<file path="config.mk">
export PLATFORM = ihp-sg13g2
export DESIGN_NAME = core_boot_ctrl
export DESIGN_NICKNAME = d
export VERILOG_FILES = /design/src/rtl/core_boot_pkg.sv /design/src/rtl/core_boot_ctrl_sat_counter.sv /design/src/rtl/core_boot_ctrl.sv
export SDC_FILE = /design/constraint.sdc
export NUM_CORES = 1
export LEC_CHECK = 0
export BUFFER_PORTS_ARGS = -buffer_cell sg13g2_buf_2
export CORE_MARGIN = 25
export CORE_UTILIZATION = 30
export CTS_CLUSTER_SIZE = 8
export DETAILED_ROUTE_END_ITERATION = 6
export SYNTH_ARGS = -nofsm -noshare
export SYNTH_HDL_FRONTEND = slang
export SYNTH_HIERARCHICAL = 1
export SYNTH_SLANG_ARGS = --single-unit
export TNS_END_PERCENT = 20
</file>
<file path="constraint.sdc">
create_clock -name clk -period 1.55 [get_ports clk]
set_input_delay 0.31 -clock clk [delete_from_list [all_inputs] [get_ports clk]]
set_output_delay 0.31 -clock clk [all_outputs]
set_load 0.02 [all_outputs]
</file>
<file path="src/rtl/core_boot_pkg.sv">
// Shared types and constants for the core boot/configuration sequencer.
package core_boot_pkg;

  typedef enum logic [1:0] {
    CFG  = 2'd0,
    HOLD = 2'd1,
    RUN  = 2'd2
  } state_e;

  localparam logic [2:0] ADDR_BOOT    = 3'd0;
  localparam logic [2:0] ADDR_MTVEC   = 3'd1;
  localparam logic [2:0] ADDR_DM_HALT = 3'd2;
  localparam logic [2:0] ADDR_DM_EXC  = 3'd3;
  localparam logic [2:0] ADDR_HART_ID = 3'd4;
  localparam logic [2:0] ADDR_CTRL    = 3'd5;

  localparam int CTRL_START   = 0;
  localparam int CTRL_CLK_EN  = 1;
  localparam int CTRL_SCAN_CG = 2;

  localparam logic [31:0] BOOT_ALIGN_MASK  = 32'hFFFF_FFFC;
  localparam logic [31:0] MTVEC_ALIGN_MASK = 32'hFFFF_FF00;

  // Addresses 0..4 hold core address/ID shadows, writable only while the core is parked.
  function automatic logic is_addr_reg(input logic [2:0] addr);
    return addr <= ADDR_HART_ID;
  endfunction

endpackage

</file>
<file path="src/rtl/core_boot_ctrl_sat_counter.sv">
// 32-bit saturating up-counter with synchronous clear and count enable.
module sat_counter (
  input  logic        clk,
  input  logic        rst_n,
  input  logic        clr,
  input  logic        en,
  output logic [31:0] count
);

  logic [31:0] count_q;

  // NOTE: sequential state uses non-blocking assignments so every flop samples pre-edge values.
  always_ff @(posedge clk or negedge rst_n) begin
    if (!rst_n) begin
      count_q <= '0;
    end else if (clr) begin
      count_q <= '0;
    end else if (en && (count_q != 32'hFFFF_FFFF)) begin
      count_q <= count_q + 32'd1;
    end
  end

  assign count = count_q;

endmodule

</file>
<file path="src/rtl/core_boot_ctrl.sv">
// Boot sequencer: shadows core config inputs, sequences reset release and fetch enable.
module core_boot_ctrl
  import core_boot_pkg::*;
#(
  parameter int          RST_HOLD_CYCLES = 8,
  parameter logic [31:0] BOOT_ADDR_RST   = 32'h0000_0080,
  parameter logic [31:0] MTVEC_RST       = 32'h0000_0000,
  parameter logic [31:0] HART_ID_RST     = 32'h0
) (
  input  logic        clk,
  input  logic        rst_n,
  input  logic        cfg_valid_i,
  output logic        cfg_ready_o,
  input  logic [2:0]  cfg_addr_i,
  input  logic [31:0] cfg_wdata_i,
  output logic        cfg_err_o,
  output logic        core_rst_no,
  output logic        fetch_enable_o,
  output logic        pulp_clock_en_o,
  output logic        scan_cg_en_o,
  output logic [31:0] boot_addr_o,
  output logic [31:0] mtvec_addr_o,
  output logic [31:0] dm_halt_addr_o,
  output logic [31:0] dm_exception_addr_o,
  output logic [31:0] hart_id_o,
  input  logic        core_sleep_i,
  output logic [31:0] sleep_cycles_o,
  output logic [1:0]  state_o
);

  state_e     state, state_next;
  logic [7:0] hold_cnt;
  logic       xfer, ctrl_wr, start_acc, stop_acc, hold_done, reg_wr, drop;

  assign xfer      = cfg_valid_i && cfg_ready_o;
  assign ctrl_wr   = xfer && (cfg_addr_i == ADDR_CTRL);
  assign start_acc = ctrl_wr && cfg_wdata_i[CTRL_START] && (state == CFG);
  assign stop_acc  = ctrl_wr && !cfg_wdata_i[CTRL_START] && (state == RUN);
  assign hold_done = (state == HOLD) && (hold_cnt == 8'(RST_HOLD_CYCLES - 1));
  assign reg_wr    = xfer && (state == CFG) && is_addr_reg(cfg_addr_i);
  assign drop      = xfer && ((cfg_addr_i > ADDR_CTRL) ||
                              ((state == RUN) && is_addr_reg(cfg_addr_i)));

  always_ff @(posedge clk or negedge rst_n) begin
    if (!rst_n) state <= CFG;
    else        state <= state_next;
  end

  // NOTE: defaulting state_next first keeps this block from inferring a latch.
  always_comb begin
    state_next = state;
    unique case (state)
      CFG:     if (start_acc) state_next = HOLD;
      HOLD:    if (hold_done) state_next = RUN;
      RUN:     if (stop_acc)  state_next = CFG;
      default: state_next = CFG;
    endcase
  end

  // Decoded from the state flop only, so no input reaches these outputs combinationally.
  always_comb begin
    cfg_ready_o = (state != HOLD);
    core_rst_no = (state == RUN);
  end

  assign state_o = state;

  always_ff @(posedge clk or negedge rst_n) begin
    if (!rst_n) begin
      hold_cnt            <= '0;
      fetch_enable_o      <= 1'b0;
      cfg_err_o           <= 1'b0;
      pulp_clock_en_o     <= 1'b0;
      scan_cg_en_o        <= 1'b0;
      boot_addr_o         <= BOOT_ADDR_RST;
      mtvec_addr_o        <= MTVEC_RST;
      dm_halt_addr_o      <= '0;
      dm_exception_addr_o <= '0;
      hart_id_o           <= HART_ID_RST;
    end else begin
      if (start_acc)            hold_cnt <= '0;
      else if (state == HOLD)   hold_cnt <= hold_cnt + 8'd1;

      // Follows core_rst_no by one stage but drops together with it on a stop.
      fetch_enable_o <= (state_next == RUN) && core_rst_no;
      cfg_err_o      <= drop;

      if (ctrl_wr) begin
        pulp_clock_en_o <= cfg_wdata_i[CTRL_CLK_EN];
        scan_cg_en_o    <= cfg_wdata_i[CTRL_SCAN_CG];
      end

      if (reg_wr) begin
        unique case (cfg_addr_i)
          ADDR_BOOT:    boot_addr_o         <= cfg_wdata_i & BOOT_ALIGN_MASK;
          ADDR_MTVEC:   mtvec_addr_o        <= cfg_wdata_i & MTVEC_ALIGN_MASK;
          ADDR_DM_HALT: dm_halt_addr_o      <= cfg_wdata_i;
          ADDR_DM_EXC:  dm_exception_addr_o <= cfg_wdata_i;
          default:      hart_id_o           <= cfg_wdata_i;
        endcase
      end
    end
  end

  sat_counter u_sleep_cnt (
    .clk   (clk),
    .rst_n (rst_n),
    .clr   (start_acc),
    .en    ((state == RUN) && core_sleep_i),
    .count (sleep_cycles_o)
  );

endmodule
</file>
==> results of run 1 <==
==> synthesized netlist by cell type, drive strengths merged (2+ instances only) <==
library cell / instances
dfrbpq: 196
mux2: 155
buf: 40
nor2: 33
a21oi: 16
nand2: 16
nor3: 16
nand3: 14
inv: 13
and4: 12
o21ai: 12
xnor2: 12
nand4: 11
nor2b: 11
and2: 10
nor4: 8
xor2: 5
and3: 3
a21o: 2
nand3b: 2
or3: 2
==> worst max path at each step <==
stage | start | to | slack [ns]
finish | state_o[1]$_DFF_PN0_ | u_sleep_cnt/count[24]$_DFFE_PN0P_ | 0.06
global route | state_o[1]$_DFF_PN0_ | u_sleep_cnt/count[24]$_DFFE_PN0P_ | -0.04
CTS | state_o[1]$_DFF_PN0_ | u_sleep_cnt/count[24]$_DFFE_PN0P_ | 0.02
detailed placement | core_sleep_i | u_sleep_cnt/count[24]$_DFFE_PN0P_ | 0.007
global placement | core_sleep_i | u_sleep_cnt/count[30]$_DFFE_PN0P_ | 0.04
floorplan | state_o[1]$_DFF_PN0_ | u_sleep_cnt/count[24]$_DFFE_PN0P_ | -0.03
==> metrics by stage <==
step	area [sq um]	hold WS [ns]
floorplan	15080	0.2625
global placement	17250	0.2737
detailed placement	17250	0.2958
CTS	18770	0.08751
global route	18810	0.07946
finish	18810	0.1146
==> sequential cells by signal, indices dropped and copies added (netlist names) <==
| register | count |
|---|---|
| cfg_err_o | 1 |
| state_o | 2 |
| hart_id_o | 32 |
| dm_halt_addr_o | 32 |
| pulp_clock_en_o | 1 |
| hold_cnt | 8 |
| boot_addr_o | 30 |
| dm_exception_addr_o | 32 |
| scan_cg_en_o | 1 |
| mtvec_addr_o | 24 |
| fetch_enable_o | 1 |
| u_sleep_cnt/count | 32 |
==> critical path, delay by kind of cell, from the launching register on <==
family / cells / cell delay, ns
and+or+nand+nor: 6 / 0.90
muxes: 1 / 0.16
DFF: 1 / 0.20
buffers and inverters: 1 / 0.12
==> what timing repair did <==
item,CTS,global route
hold endpoints to repair,0,0
setup buffers,0,3
resized for setup,0,4
endpoints found under the setup margin,0,19
==> kinds of logic (layout without fill, tap and decap cells) <==
kind of cell	after synthesis	in the layout	synth area share
AOI/OAI and AO/OA	32	32	0.02030
other	1	10	0.0004834
xor gates and xnor gates	17	17	0.01644
muxes	155	155	0.1873
and+or+nand+nor	141	141	0.09003
buffers and inverters	53	378	0.04592
DFF	196	196	0.6395
==> routing by layer <==
metal	vias up	wire (um)	global-route usage
Metal5	-	0	0
Metal4	0	619	0.001295
Metal3	50	15580	0.09731
Metal2	2680	19070	0.1503
Metal1	2900	-	-
==> cell type report <==
class	instances	area (sq um)
inverters	13	72.58
clock inverters	4	21.77
flip-flops and latches	196	9604
fillers	2965	30130
multi-input cells	345	4730
tie cells	10	72.58
clock buffers	49	1504
repair buffers	312	2803
==> power by group through the flow <==
stage / Clock [mW] / Sequential (mW) / Combinational [mW]
after global placement: 0 / 10.4 / 4.46
after floorplan: 0 / 11.3 / 1.30
after CTS: 4.73 / 10.4 / 4.50
final: 4.67 / 10.4 / 4.39
after detailed placement: 0 / 10.4 / 4.52
after global routing: 4.94 / 10.6 / 4.74
==> cell usage in the layout (no fill, tap or decap), drive strengths merged, types with 5 or more instances in the layout <==
cell type and instances:
o21ai 12, nor2 33, buf 361, nand3 14
inv 17, xor2 5, mux2 155, tielo 10
nor3 16, nand2 16, nor4 8, a21oi 16
nand4 11, and4 12, dfrbpq 196, nor2b 11
xnor2 12, and2 10
==> impl_metrics.csv, run 1 <==
group,metric,value,unit
synthesis,synthDistinctLibCells,36,
cells_and_area,finalNetCount,966,
floorplanning,start_util,0.3068,
hold_path,min-delay-path-class,"in2reg",
sta,maxSlewViolCount,0,
setup_path,rrSetupSlack,0.06,ns
setup_path,slowest_delay,0.20,ns
pwr,power_switching,4.731,mW
global_route,antenna_found_initial,0,
floorplanning,die_h,273.7,um
setup_path,crit_chain,"nor2b_2, and2_1, and4_1, nand4_1, buf_2, nor3_2, and4_1, mux2_1",
synthesis,synth_cells,595,
routing,drt-vias-per-instance,6.060,
synthesis,yosysTopAreaCell,"dfrbpq_1",
sta,slew_headroom,0.8477,
outcome,violations,"fanout limit",
setup_path,critical_path_class,"reg2reg",
global_route,grt_overflow,0,
clock_tree,ctsHoldBuffers,0,
sta,drv_fanout,1,
setup_path,cp.required,1.80,ns
setup_path,arrival,1.74,ns
pwr,power.density,1033,nW/um^2
setup_path,regToRegStartpoint,"state_o[1]$_DFF_PN0_",
pwr,pwr-share-comb,0.226,
clock_tree,cts_tree,"built",
sta,maxClockFrequency,669.3,MHz
pwr,pwr-share-clk,0.240,
sta,finalHoldViolations,0,
global_route,grt_max_degree,17,
floorplanning,taps,0,
pwr,power,19.42,mW
global_route,grtUsageTotal,0.06090,
hold_path,hp-start,"cfg_wdata_i[7]",
placement,numPortBuffers,228,
setup_path,slowest_stage,"dfrbpq_2",
sta,fin_skew,0.01292,ns
floorplanning,ioPinCount,239,
floorplanning,rows,58,
placement,dp.cells,873,
synthesis,synth_top_area_share,0.6395,
sta,rsz0062_at_grt,"yes",
routing,wl,35.26,mm
outcome,status,"complete, but fails checks",
setup_path,r2r_cells,8,
hold_path,min_path_cells,2,
routing,routedWlPerCell,37.96,um
floorplanning,core-area,48930,sq um
synthesis,synth-main-ff-cell,"dfrbpq_1",
placement,gp_congestion,0.5511,
cells_and_area,antennaDiodeCount,0,
hold_path,min_to,"boot_addr_o[7]$_DFFE_PN1P_",
sta,period_needed,1.494,ns
synthesis,synth_area_leaders,"dfrbpq_1, mux2_1, buf_16, nor2_1, and4_1",
pwr,seqPwrFrac,0.534,
sta,finalSetupViolCount,0,
cells_and_area,utilization,0.3844,
clock_tree,h-tree-depth,5,
cells_and_area,final_cells,929,
routing,vias,5630,
pwr,leakagePower,2019,nW
setup_path,crit_top_cell,"and4_1",
pwr,swShare,0.2436,
cells_and_area,syn2layout_area_growth,25.27,%
clock_tree,root_buffer,"buf_8",
sta,finalCritPeriodShare,0.9639,
pwr,peakVddDrop,8.825,mV
sta,fin_tns_setup,0,ns
synthesis,yosys_warnings,4,
pwr,p_int,14.69,mW
flow_run,maxCapViolations,0,
clock_tree,clk_path_buf_depth,3,
setup_path,end_kind,"register",
global_route,grt_pass1_wl,51.24,mm
global_route,grt_pass1_vias,6185,
placement,pre_cts_slack,0.006548,ns
routing,remaining_drc_errors,0,
synthesis,syn_avg_cell_area,25.23,sq um
routing,dr.pass1.iters,4,
setup_path,crit_fanout,5,
clock_tree,clkSinkCount,196,
clock_tree,numCtsBuffers,49,
synthesis,synthesis.area,15010,sq um
floorplanning,die_w,273.7,um
clock_tree,clk_latency,0.37,ns
sta,worst_pin_slew,0.3818,ns
cells_and_area,drive_gt1_frac,0.3434,
routing,drtIter0Drc,292,
clock_tree,clkTransAtPathRegs,0.03,ns
synthesis,synth-seq-cells,196,
setup_path,start_kind,"register",
sta,fin_ws,0.05601,ns
setup_path,r2r_end,"u_sleep_cnt/count[24]$_DFFE_PN0P_",
floorplanning,dieArea,74920,sq um
placement,hpwl,27.73,mm
synthesis,seq_area_frac_synth,0.6395,
routing,antenna_left,0,
Note: power is estimated with default switching activity, not from simulation.
==> inputs of run 2 (changes only) <==
- clock period: 1.55 -> 1.3 ns (I/O delays scaled with it)
==> run 2 against run 1 <==
Net effect:
- the run ends with fanout limit, setup timing unresolved
- die area unchanged
- first-iteration DRC count decreased by 3.1%
- final cell count increased by 5.7%
- utilization increased by 1.6 points
- sequential power increased by 18%
- sequential cell count unchanged
- register-to-register slack got worse by 0.12 ns
- setup slack got worse by 0.12 ns
- critical path depth unchanged
- critical endpoint unchanged
- largest cell class unchanged
- highest routed layer is now Metal5
==> impl_metrics.csv, run 2 (synthesized netlist as in run 1, its figures left out) <==
group,metric,value,unit
sta,finalSetupViolCount,4,
pwr,pwr-share-clk,0.238,
routing,wl_metal4,575,um
clock_tree,clk_path_buf_depth,3,
routing,dr.pass1.iters,4,
clock_tree,numCtsBuffers,49,
routing,antenna_left,0,
sta,slew_headroom,0.9056,
setup_path,cp.required,1.55,ns
outcome,status,"complete, but fails checks",
pwr,leakagePower,1991,nW
global_route,grt_pass1_wl,51.57,mm
sta,drv_fanout,1,
cells_and_area,antennaDiodeCount,0,
routing,wl,35.65,mm
global_route,top_usage_layer,"Metal2",
pwr,power,23.24,mW
global_route,grt.metal3_usage,0.09718,
floorplanning,start_util,0.3068,
clock_tree,clk_latency,0.37,ns
floorplanning,dieArea,74920,sq um
cells_and_area,finalNetCount,1019,
sta,period_needed,1.363,ns
placement,gp_congestion,0.5503,
cells_and_area,final_cells,982,
global_route,grt_overflow,0,
global_route,antenna_found_initial,0,
global_route,grt_pass1_vias,6451,
clock_tree,h-tree-depth,5,
placement,dp.cells,925,
global_route,grtUsagemetal4,0.0009006,
setup_path,crit_fanout,4,
pwr,pwr-share-comb,0.231,
pwr,power.density,1187,nW/um^2
flow_run,maxCapViolations,0,
floorplanning,rows,58,
routing,dr_wl_metal3,15.69,mm
routing,drt-vias-per-instance,5.998,
hold_path,min-delay-path-class,"in2reg",
setup_path,end_kind,"register",
setup_path,critical_path_class,"reg2reg",
routing,vias,5890,
routing,metal2Wirelength,19.38,mm
cells_and_area,syn2layout_area_growth,30.44,%
cells_and_area,final_cell_mix,"buf_2, dfrbpq_1, mux2_1",
sta,rsz0062_at_grt,"yes",
routing,routedWlPerCell,36.30,um
global_route,grtUsagemetal2,0.1502,
sta,finalCritPeriodShare,1.049,
clock_tree,clkSinkCount,196,
cells_and_area,n_fill_cell,2905,
global_route,grt_max_degree,17,
floorplanning,die_h,273.7,um
floorplanning,taps,0,
outcome,violations,"fanout limit, setup timing",
sta,worst_pin_slew,0.2368,ns
pwr,p_int,17.59,mW
floorplanning,die_w,273.7,um
sta,fin_ws,-0.06331,ns
clock_tree,cts_tree,"built",
pwr,swShare,0.2431,
clock_tree,root_buffer,"buf_8",
cells_and_area,final_common_cell,"buf_2",
setup_path,start_kind,"register",
placement,pre_cts_slack,-0.1451,ns
routing,drtIter0Drc,283,
global_route,grtUsageTotal,0.06075,
routing,remaining_drc_errors,0,
placement,hpwl,28.44,mm
setup_path,arrival,1.62,ns
floorplanning,ioPinCount,239,
sta,finalHoldViolations,0,
clock_tree,clkTransAtPathRegs,0.03,ns
placement,numPortBuffers,228,
sta,maxSlewViolCount,0,
pwr,power_switching,5.650,mW
pwr,seqPwrFrac,0.531,
pwr,peakVddDrop,9.287,mV
cells_and_area,drive_gt1_frac,0.3544,
floorplanning,core-area,48930,sq um
sta,maxClockFrequency,733.5,MHz
clock_tree,ctsHoldBuffers,0,
sta,fin_tns_setup,-0.1511,ns
sta,fin_skew,0.006052,ns
## run 2: critical path: stages (launching register included)
cell,delay [ns]
dfrbpq_2,0.18
nor2b_2,0.11
and2_1,0.10
and4_1,0.15
nand4_1,0.10
buf_4,0.12
nor3_2,0.15
and4_1,0.19
mux2_1,0.15
## run 2: what timing repair did
item | 4_1_cts | 5_1_grt
setup buffers | 3 | 2
pin swaps | 8 | 11
gates cloned | 0 | 0
resized for setup | 5 | 13
setup endpoints to repair | 31 | 73
## run 2: per-layer routing
metal	share of wire	vias up
Metal5	0.00020	-
Metal4	0.016	2
Metal3	0.44	84
Metal2	0.54	2798
Metal1	-	3006
## run 2: layout make-up
| cell class | instances | area, sq um | area share |
|---|---|---|---|
| flip-flops and latches | 196 | 9604 | 0.4904 |
| inverters | 13 | 72.58 | 0.003706 |
| tie cells | 10 | 72.58 | 0.003706 |
| repair buffers | 365 | 3513 | 0.1794 |
| clock buffers | 49 | 1504 | 0.07680 |
| clock inverters | 4 | 21.77 | 0.001112 |
| multi-input cells | 345 | 4797 | 0.2450 |
## run 2: final timing paths
kind	from	to	slack, ns	cells after the start
worst max-delay path	state_o[1]$_DFF_PN0_	u_sleep_cnt/count[24]$_DFFE_PN0P_	-0.06	8
worst min-delay path	cfg_wdata_i[7]	boot_addr_o[7]$_DFFE_PN1P_	0.07	2
worst max register to register	state_o[1]$_DFF_PN0_	u_sleep_cnt/count[24]$_DFFE_PN0P_	-0.06	8
worst min register to register	boot_addr_o[7]$_DFFE_PN1P_	boot_addr_o[7]$_DFFE_PN1P_	0.29	2
max in group asynchronous	rst_n	mtvec_addr_o[29]$_DFFE_PN0P_	0.66	3
min in group asynchronous	rst_n	dm_halt_addr_o[16]$_DFFE_PN0P_	0.27	2
## run 2: power by group through the flow
| stage | Clock (mW) | Combinational [mW] | Sequential [mW] |
|---|---|---|---|
| after floorplan | 0 | 1.55 | 13.5 |
| after global placement | 0 | 5.43 | 12.4 |
| after detailed placement | 0 | 5.51 | 12.4 |
| after CTS | 5.62 | 5.47 | 12.4 |
| after global routing | 5.88 | 5.77 | 12.6 |
| final | 5.53 | 5.38 | 12.3 |
## run 2: metrics by stage
stage	utilization	hold WS [ns]	instance area (sq um)
after detailed placement	0.3661	0.2822	17920
after floorplan	-	0.2625	15080
after global routing	0.4002	0.05204	19580
final	0.4002	0.07070	19580
after global placement	0.3661	0.2725	17920
after CTS	0.3986	0.04525	19510
==> inputs of run 3 (changes only) <==
- SYNTH_HIERARCHICAL: 1 -> unset
==> run 3 against run 2 <==
Net effect:
- the run still ends with fanout limit, setup timing unresolved
- die area shrank 0.37%
- synthesized area shrank 0.45%
- clock power is essentially flat
- sequential cell count is the same
- sequential share of layout area shrank 0.67 points
- critical path depth shrank 1
- largest power group unchanged
- highest routed layer is now Metal4
==> impl_metrics.csv, run 3 <==
group,metric,value,unit
outcome,status,"complete, but fails checks",
outcome,violations,"fanout limit, setup timing",
synthesis,seq_area_frac_synth,0.6424,
sta,fin_tns_setup,-0.08952,ns
floorplanning,start_util,0.3061,
sta,worst_pin_slew,0.2381,ns
clock_tree,ctsHoldBuffers,0,
pwr,leakagePower,1973,nW
placement,hpwl,28.41,mm
pwr,power.density,1190,nW/um^2
routing,routedWlPerCell,36.19,um
synthesis,synth_top_area_share,0.6424,
synthesis,synth-main-ff-cell,"dfrbpq_1",
flow_run,maxCapViolations,0,
global_route,top_usage_layer,"Metal2",
pwr,p_int,17.88,mW
routing,wl,36.26,mm
sta,fin_ws,-0.02562,ns
placement,gp_congestion,0.5624,
global_route,grtUsagemetal4,0,
clock_tree,clk_latency,0.38,ns
synthesis,yosysTopAreaCell,"dfrbpq_1",
synthesis,synth-seq-cells,196,
global_route,grt_pass1_vias,6490,
placement,dp.cells,937,
synthesis,synth_most_common_cell,"dfrbpq_1",
setup_path,crit_chain,"and4_2, nand4_1, buf_4, or4_2, buf_8, or3_1, a21oi_2",
routing,remaining_drc_errors,0,
synthesis,synth_cells,607,
synthesis,synthesis.area,14950,sq um
hold_path,min-delay-path-class,"in2reg",
clock_tree,clk_path_buf_depth,3,
pwr,pwr-share-comb,0.236,
cells_and_area,syn2layout_area_growth,33.01,%
routing,dr.pass1.iters,4,
cells_and_area,n_fill_cell,2868,
hold_path,min_path_cells,2,
setup_path,slowest_delay,0.29,ns
cells_and_area,ff_latch_area,9615,sq um
clock_tree,cts_tree,"built",
pwr,peakVddDrop,29.65,mV
clock_tree,clkSinkCount,196,
sta,slew_headroom,0.9050,
clock_tree,clkTransAtPathRegs,0.03,ns
floorplanning,ioPinCount,239,
pwr,pwr-share-clk,0.234,
global_route,grt_max_degree,17,
routing,vias,5840,
synthesis,syn_avg_cell_area,24.62,sq um
global_route,grt_overflow,0,
cells_and_area,antennaDiodeCount,0,
floorplanning,die_h,273.2,um
sta,finalHoldViolations,0,
synthesis,synthTopCellsByCount,"dfrbpq_1, mux2_1, buf_1",
setup_path,regToRegStartpoint,"u_sleep_cnt.count[3]$_DFFE_PN0P_",
pwr,seqPwrFrac,0.530,
sta,drv_fanout,1,
floorplanning,die_w,273.2,um
routing,drtIter0Drc,315,
setup_path,end_kind,"register",
clock_tree,root_buffer,"buf_8",
cells_and_area,final_cells,1002,
clock_tree,numCtsBuffers,49,
sta,finalSetupViolCount,5,
placement,numPortBuffers,228,
cells_and_area,finalNetCount,1038,
sta,period_needed,1.326,ns
routing,antenna_left,0,
cells_and_area,multi_input_area,4872,sq um
floorplanning,core-area,48830,sq um
sta,maxSlewViolCount,0,
cells_and_area,final_cell_mix,"buf_2, dfrbpq_1, mux2_1",
sta,rsz0062_at_grt,"yes",
cells_and_area,final_common_cell,"buf_2",
global_route,grt_pass1_wl,51.61,mm
pwr,swShare,0.2441,
global_route,grt.metal3_usage,0.1074,
routing,drt-vias-per-instance,5.828,
synthesis,synth_area_leaders,"dfrbpq_1, mux2_1, buf_1, o21ai_1, nor2_1",
sta,finalCritPeriodShare,1.020,
global_route,grtUsagemetal2,0.1455,
sta,fin_skew,0.01643,ns
sta,maxClockFrequency,754.4,MHz
setup_path,crit_fanout,8,
synthesis,yosys_warnings,1,
floorplanning,taps,0,
global_route,grtUsageTotal,0.06233,
setup_path,cp.required,1.54,ns
setup_path,slowest_stage,"or4_2",
sta,hold_slack,0.06787,ns
setup_path,start_kind,"register",
pwr,power_switching,5.775,mW
setup_path,arrival,1.57,ns
setup_path,r2r_cells,7,
global_route,antenna_found_initial,0,
setup_path,crit_start,"u_sleep_cnt.count[3]$_DFFE_PN0P_",
cells_and_area,drive_gt1_frac,0.3723,
clock_tree,h-tree-depth,5,
setup_path,critical_path_class,"reg2reg",
floorplanning,rows,58,
synthesis,synthDistinctLibCells,36,
floorplanning,dieArea,74640,sq um
hold_path,hp-start,"cfg_wdata_i[7]",
## run 3: worst paths after layout
check / slack [ns] / end
min: 0.07 / boot_addr_o[7]$_DFFE_PN1P_
max: -0.03 / u_sleep_cnt.count[24]$_DFFE_PN0P_
max reg2reg: -0.03 / u_sleep_cnt.count[24]$_DFFE_PN0P_
max in group asynchronous: 0.63 / fetch_enable_o$_DFF_PN0_
min in group asynchronous: 0.32 / dm_halt_addr_o[9]$_DFFE_PN0P_
min reg2reg: 0.31 / mtvec_addr_o[20]$_DFFE_PN0P_
## run 3: routing by layer
| layer | wire length (um) | part of all wire | vias to the layer above |
|---|---|---|---|
| Metal1 | - | - | 3083 |
| Metal2 | 18680 | 0.52 | 2709 |
| Metal3 | 17380 | 0.48 | 48 |
| Metal4 | 208 | 0.0057 | 0 |
| Metal5 | 0 | 0 | - |
## run 3: critical path, delay by kind of cell, from the launching register on
family	cells	cell delay (ns)
flops	1	0.18
buf+inv	2	0.22
compound gates	1	0.06
simple gates	4	0.75
## run 3: cell type report
class | instances | area share
clock buffers | 50 | 0.07602
clock inverters | 4 | 0.001095
inverters | 14 | 0.003833
multi-input cells | 351 | 0.2450
flip-flops and latches | 196 | 0.4836
tie cells | 10 | 0.003651
repair buffers | 377 | 0.1867
## run 3: logic make-up (layout without fill, tap and decap cells)
| group | count (synthesis) | after routing | share of synthesized area |
|---|---|---|---|
| other | 1 | 10 | 0.0004856 |
| multiplexers | 155 | 155 | 0.1882 |
| XOR/XNOR | 9 | 9 | 0.008740 |
| flip-flops | 196 | 196 | 0.6424 |
| AND/OR/NAND/NOR | 139 | 139 | 0.09505 |
| AO/OA/AOI/OAI | 48 | 48 | 0.03362 |
| buffers and inverters | 59 | 445 | 0.03156 |
## run 3: what timing repair did
action	in CTS	in global routing
pin swaps	14	8
setup buffers	7	4
gates cloned	0	0
resized for setup	8	5
setup endpoints to repair	21	33
## run 3: per-stage QoR
stage	total power, mW	utilization	instance area (sq um)	setup slack, ns
2_1_floorplan	15.29	-	15020	-0.1776
3_3_place_gp	18.23	0.3728	18200	-0.01998
3_5_place_dp	18.30	0.3728	18200	-0.04918
4_1_cts	23.90	0.4063	19840	-0.04256
5_1_grt	24.66	0.4071	19880	-0.1019
6_report	23.66	0.4071	19880	-0.02562
## run 3: power by group through the flow
stage	combinational, mW	clock (mW)	sequential [mW]
after global routing	6.01	5.90	12.7
after floorplan	1.54	0	13.7
final	5.58	5.55	12.5
after CTS	5.70	5.63	12.6
after global placement	5.66	0	12.6
after detailed placement	5.69	0	12.6
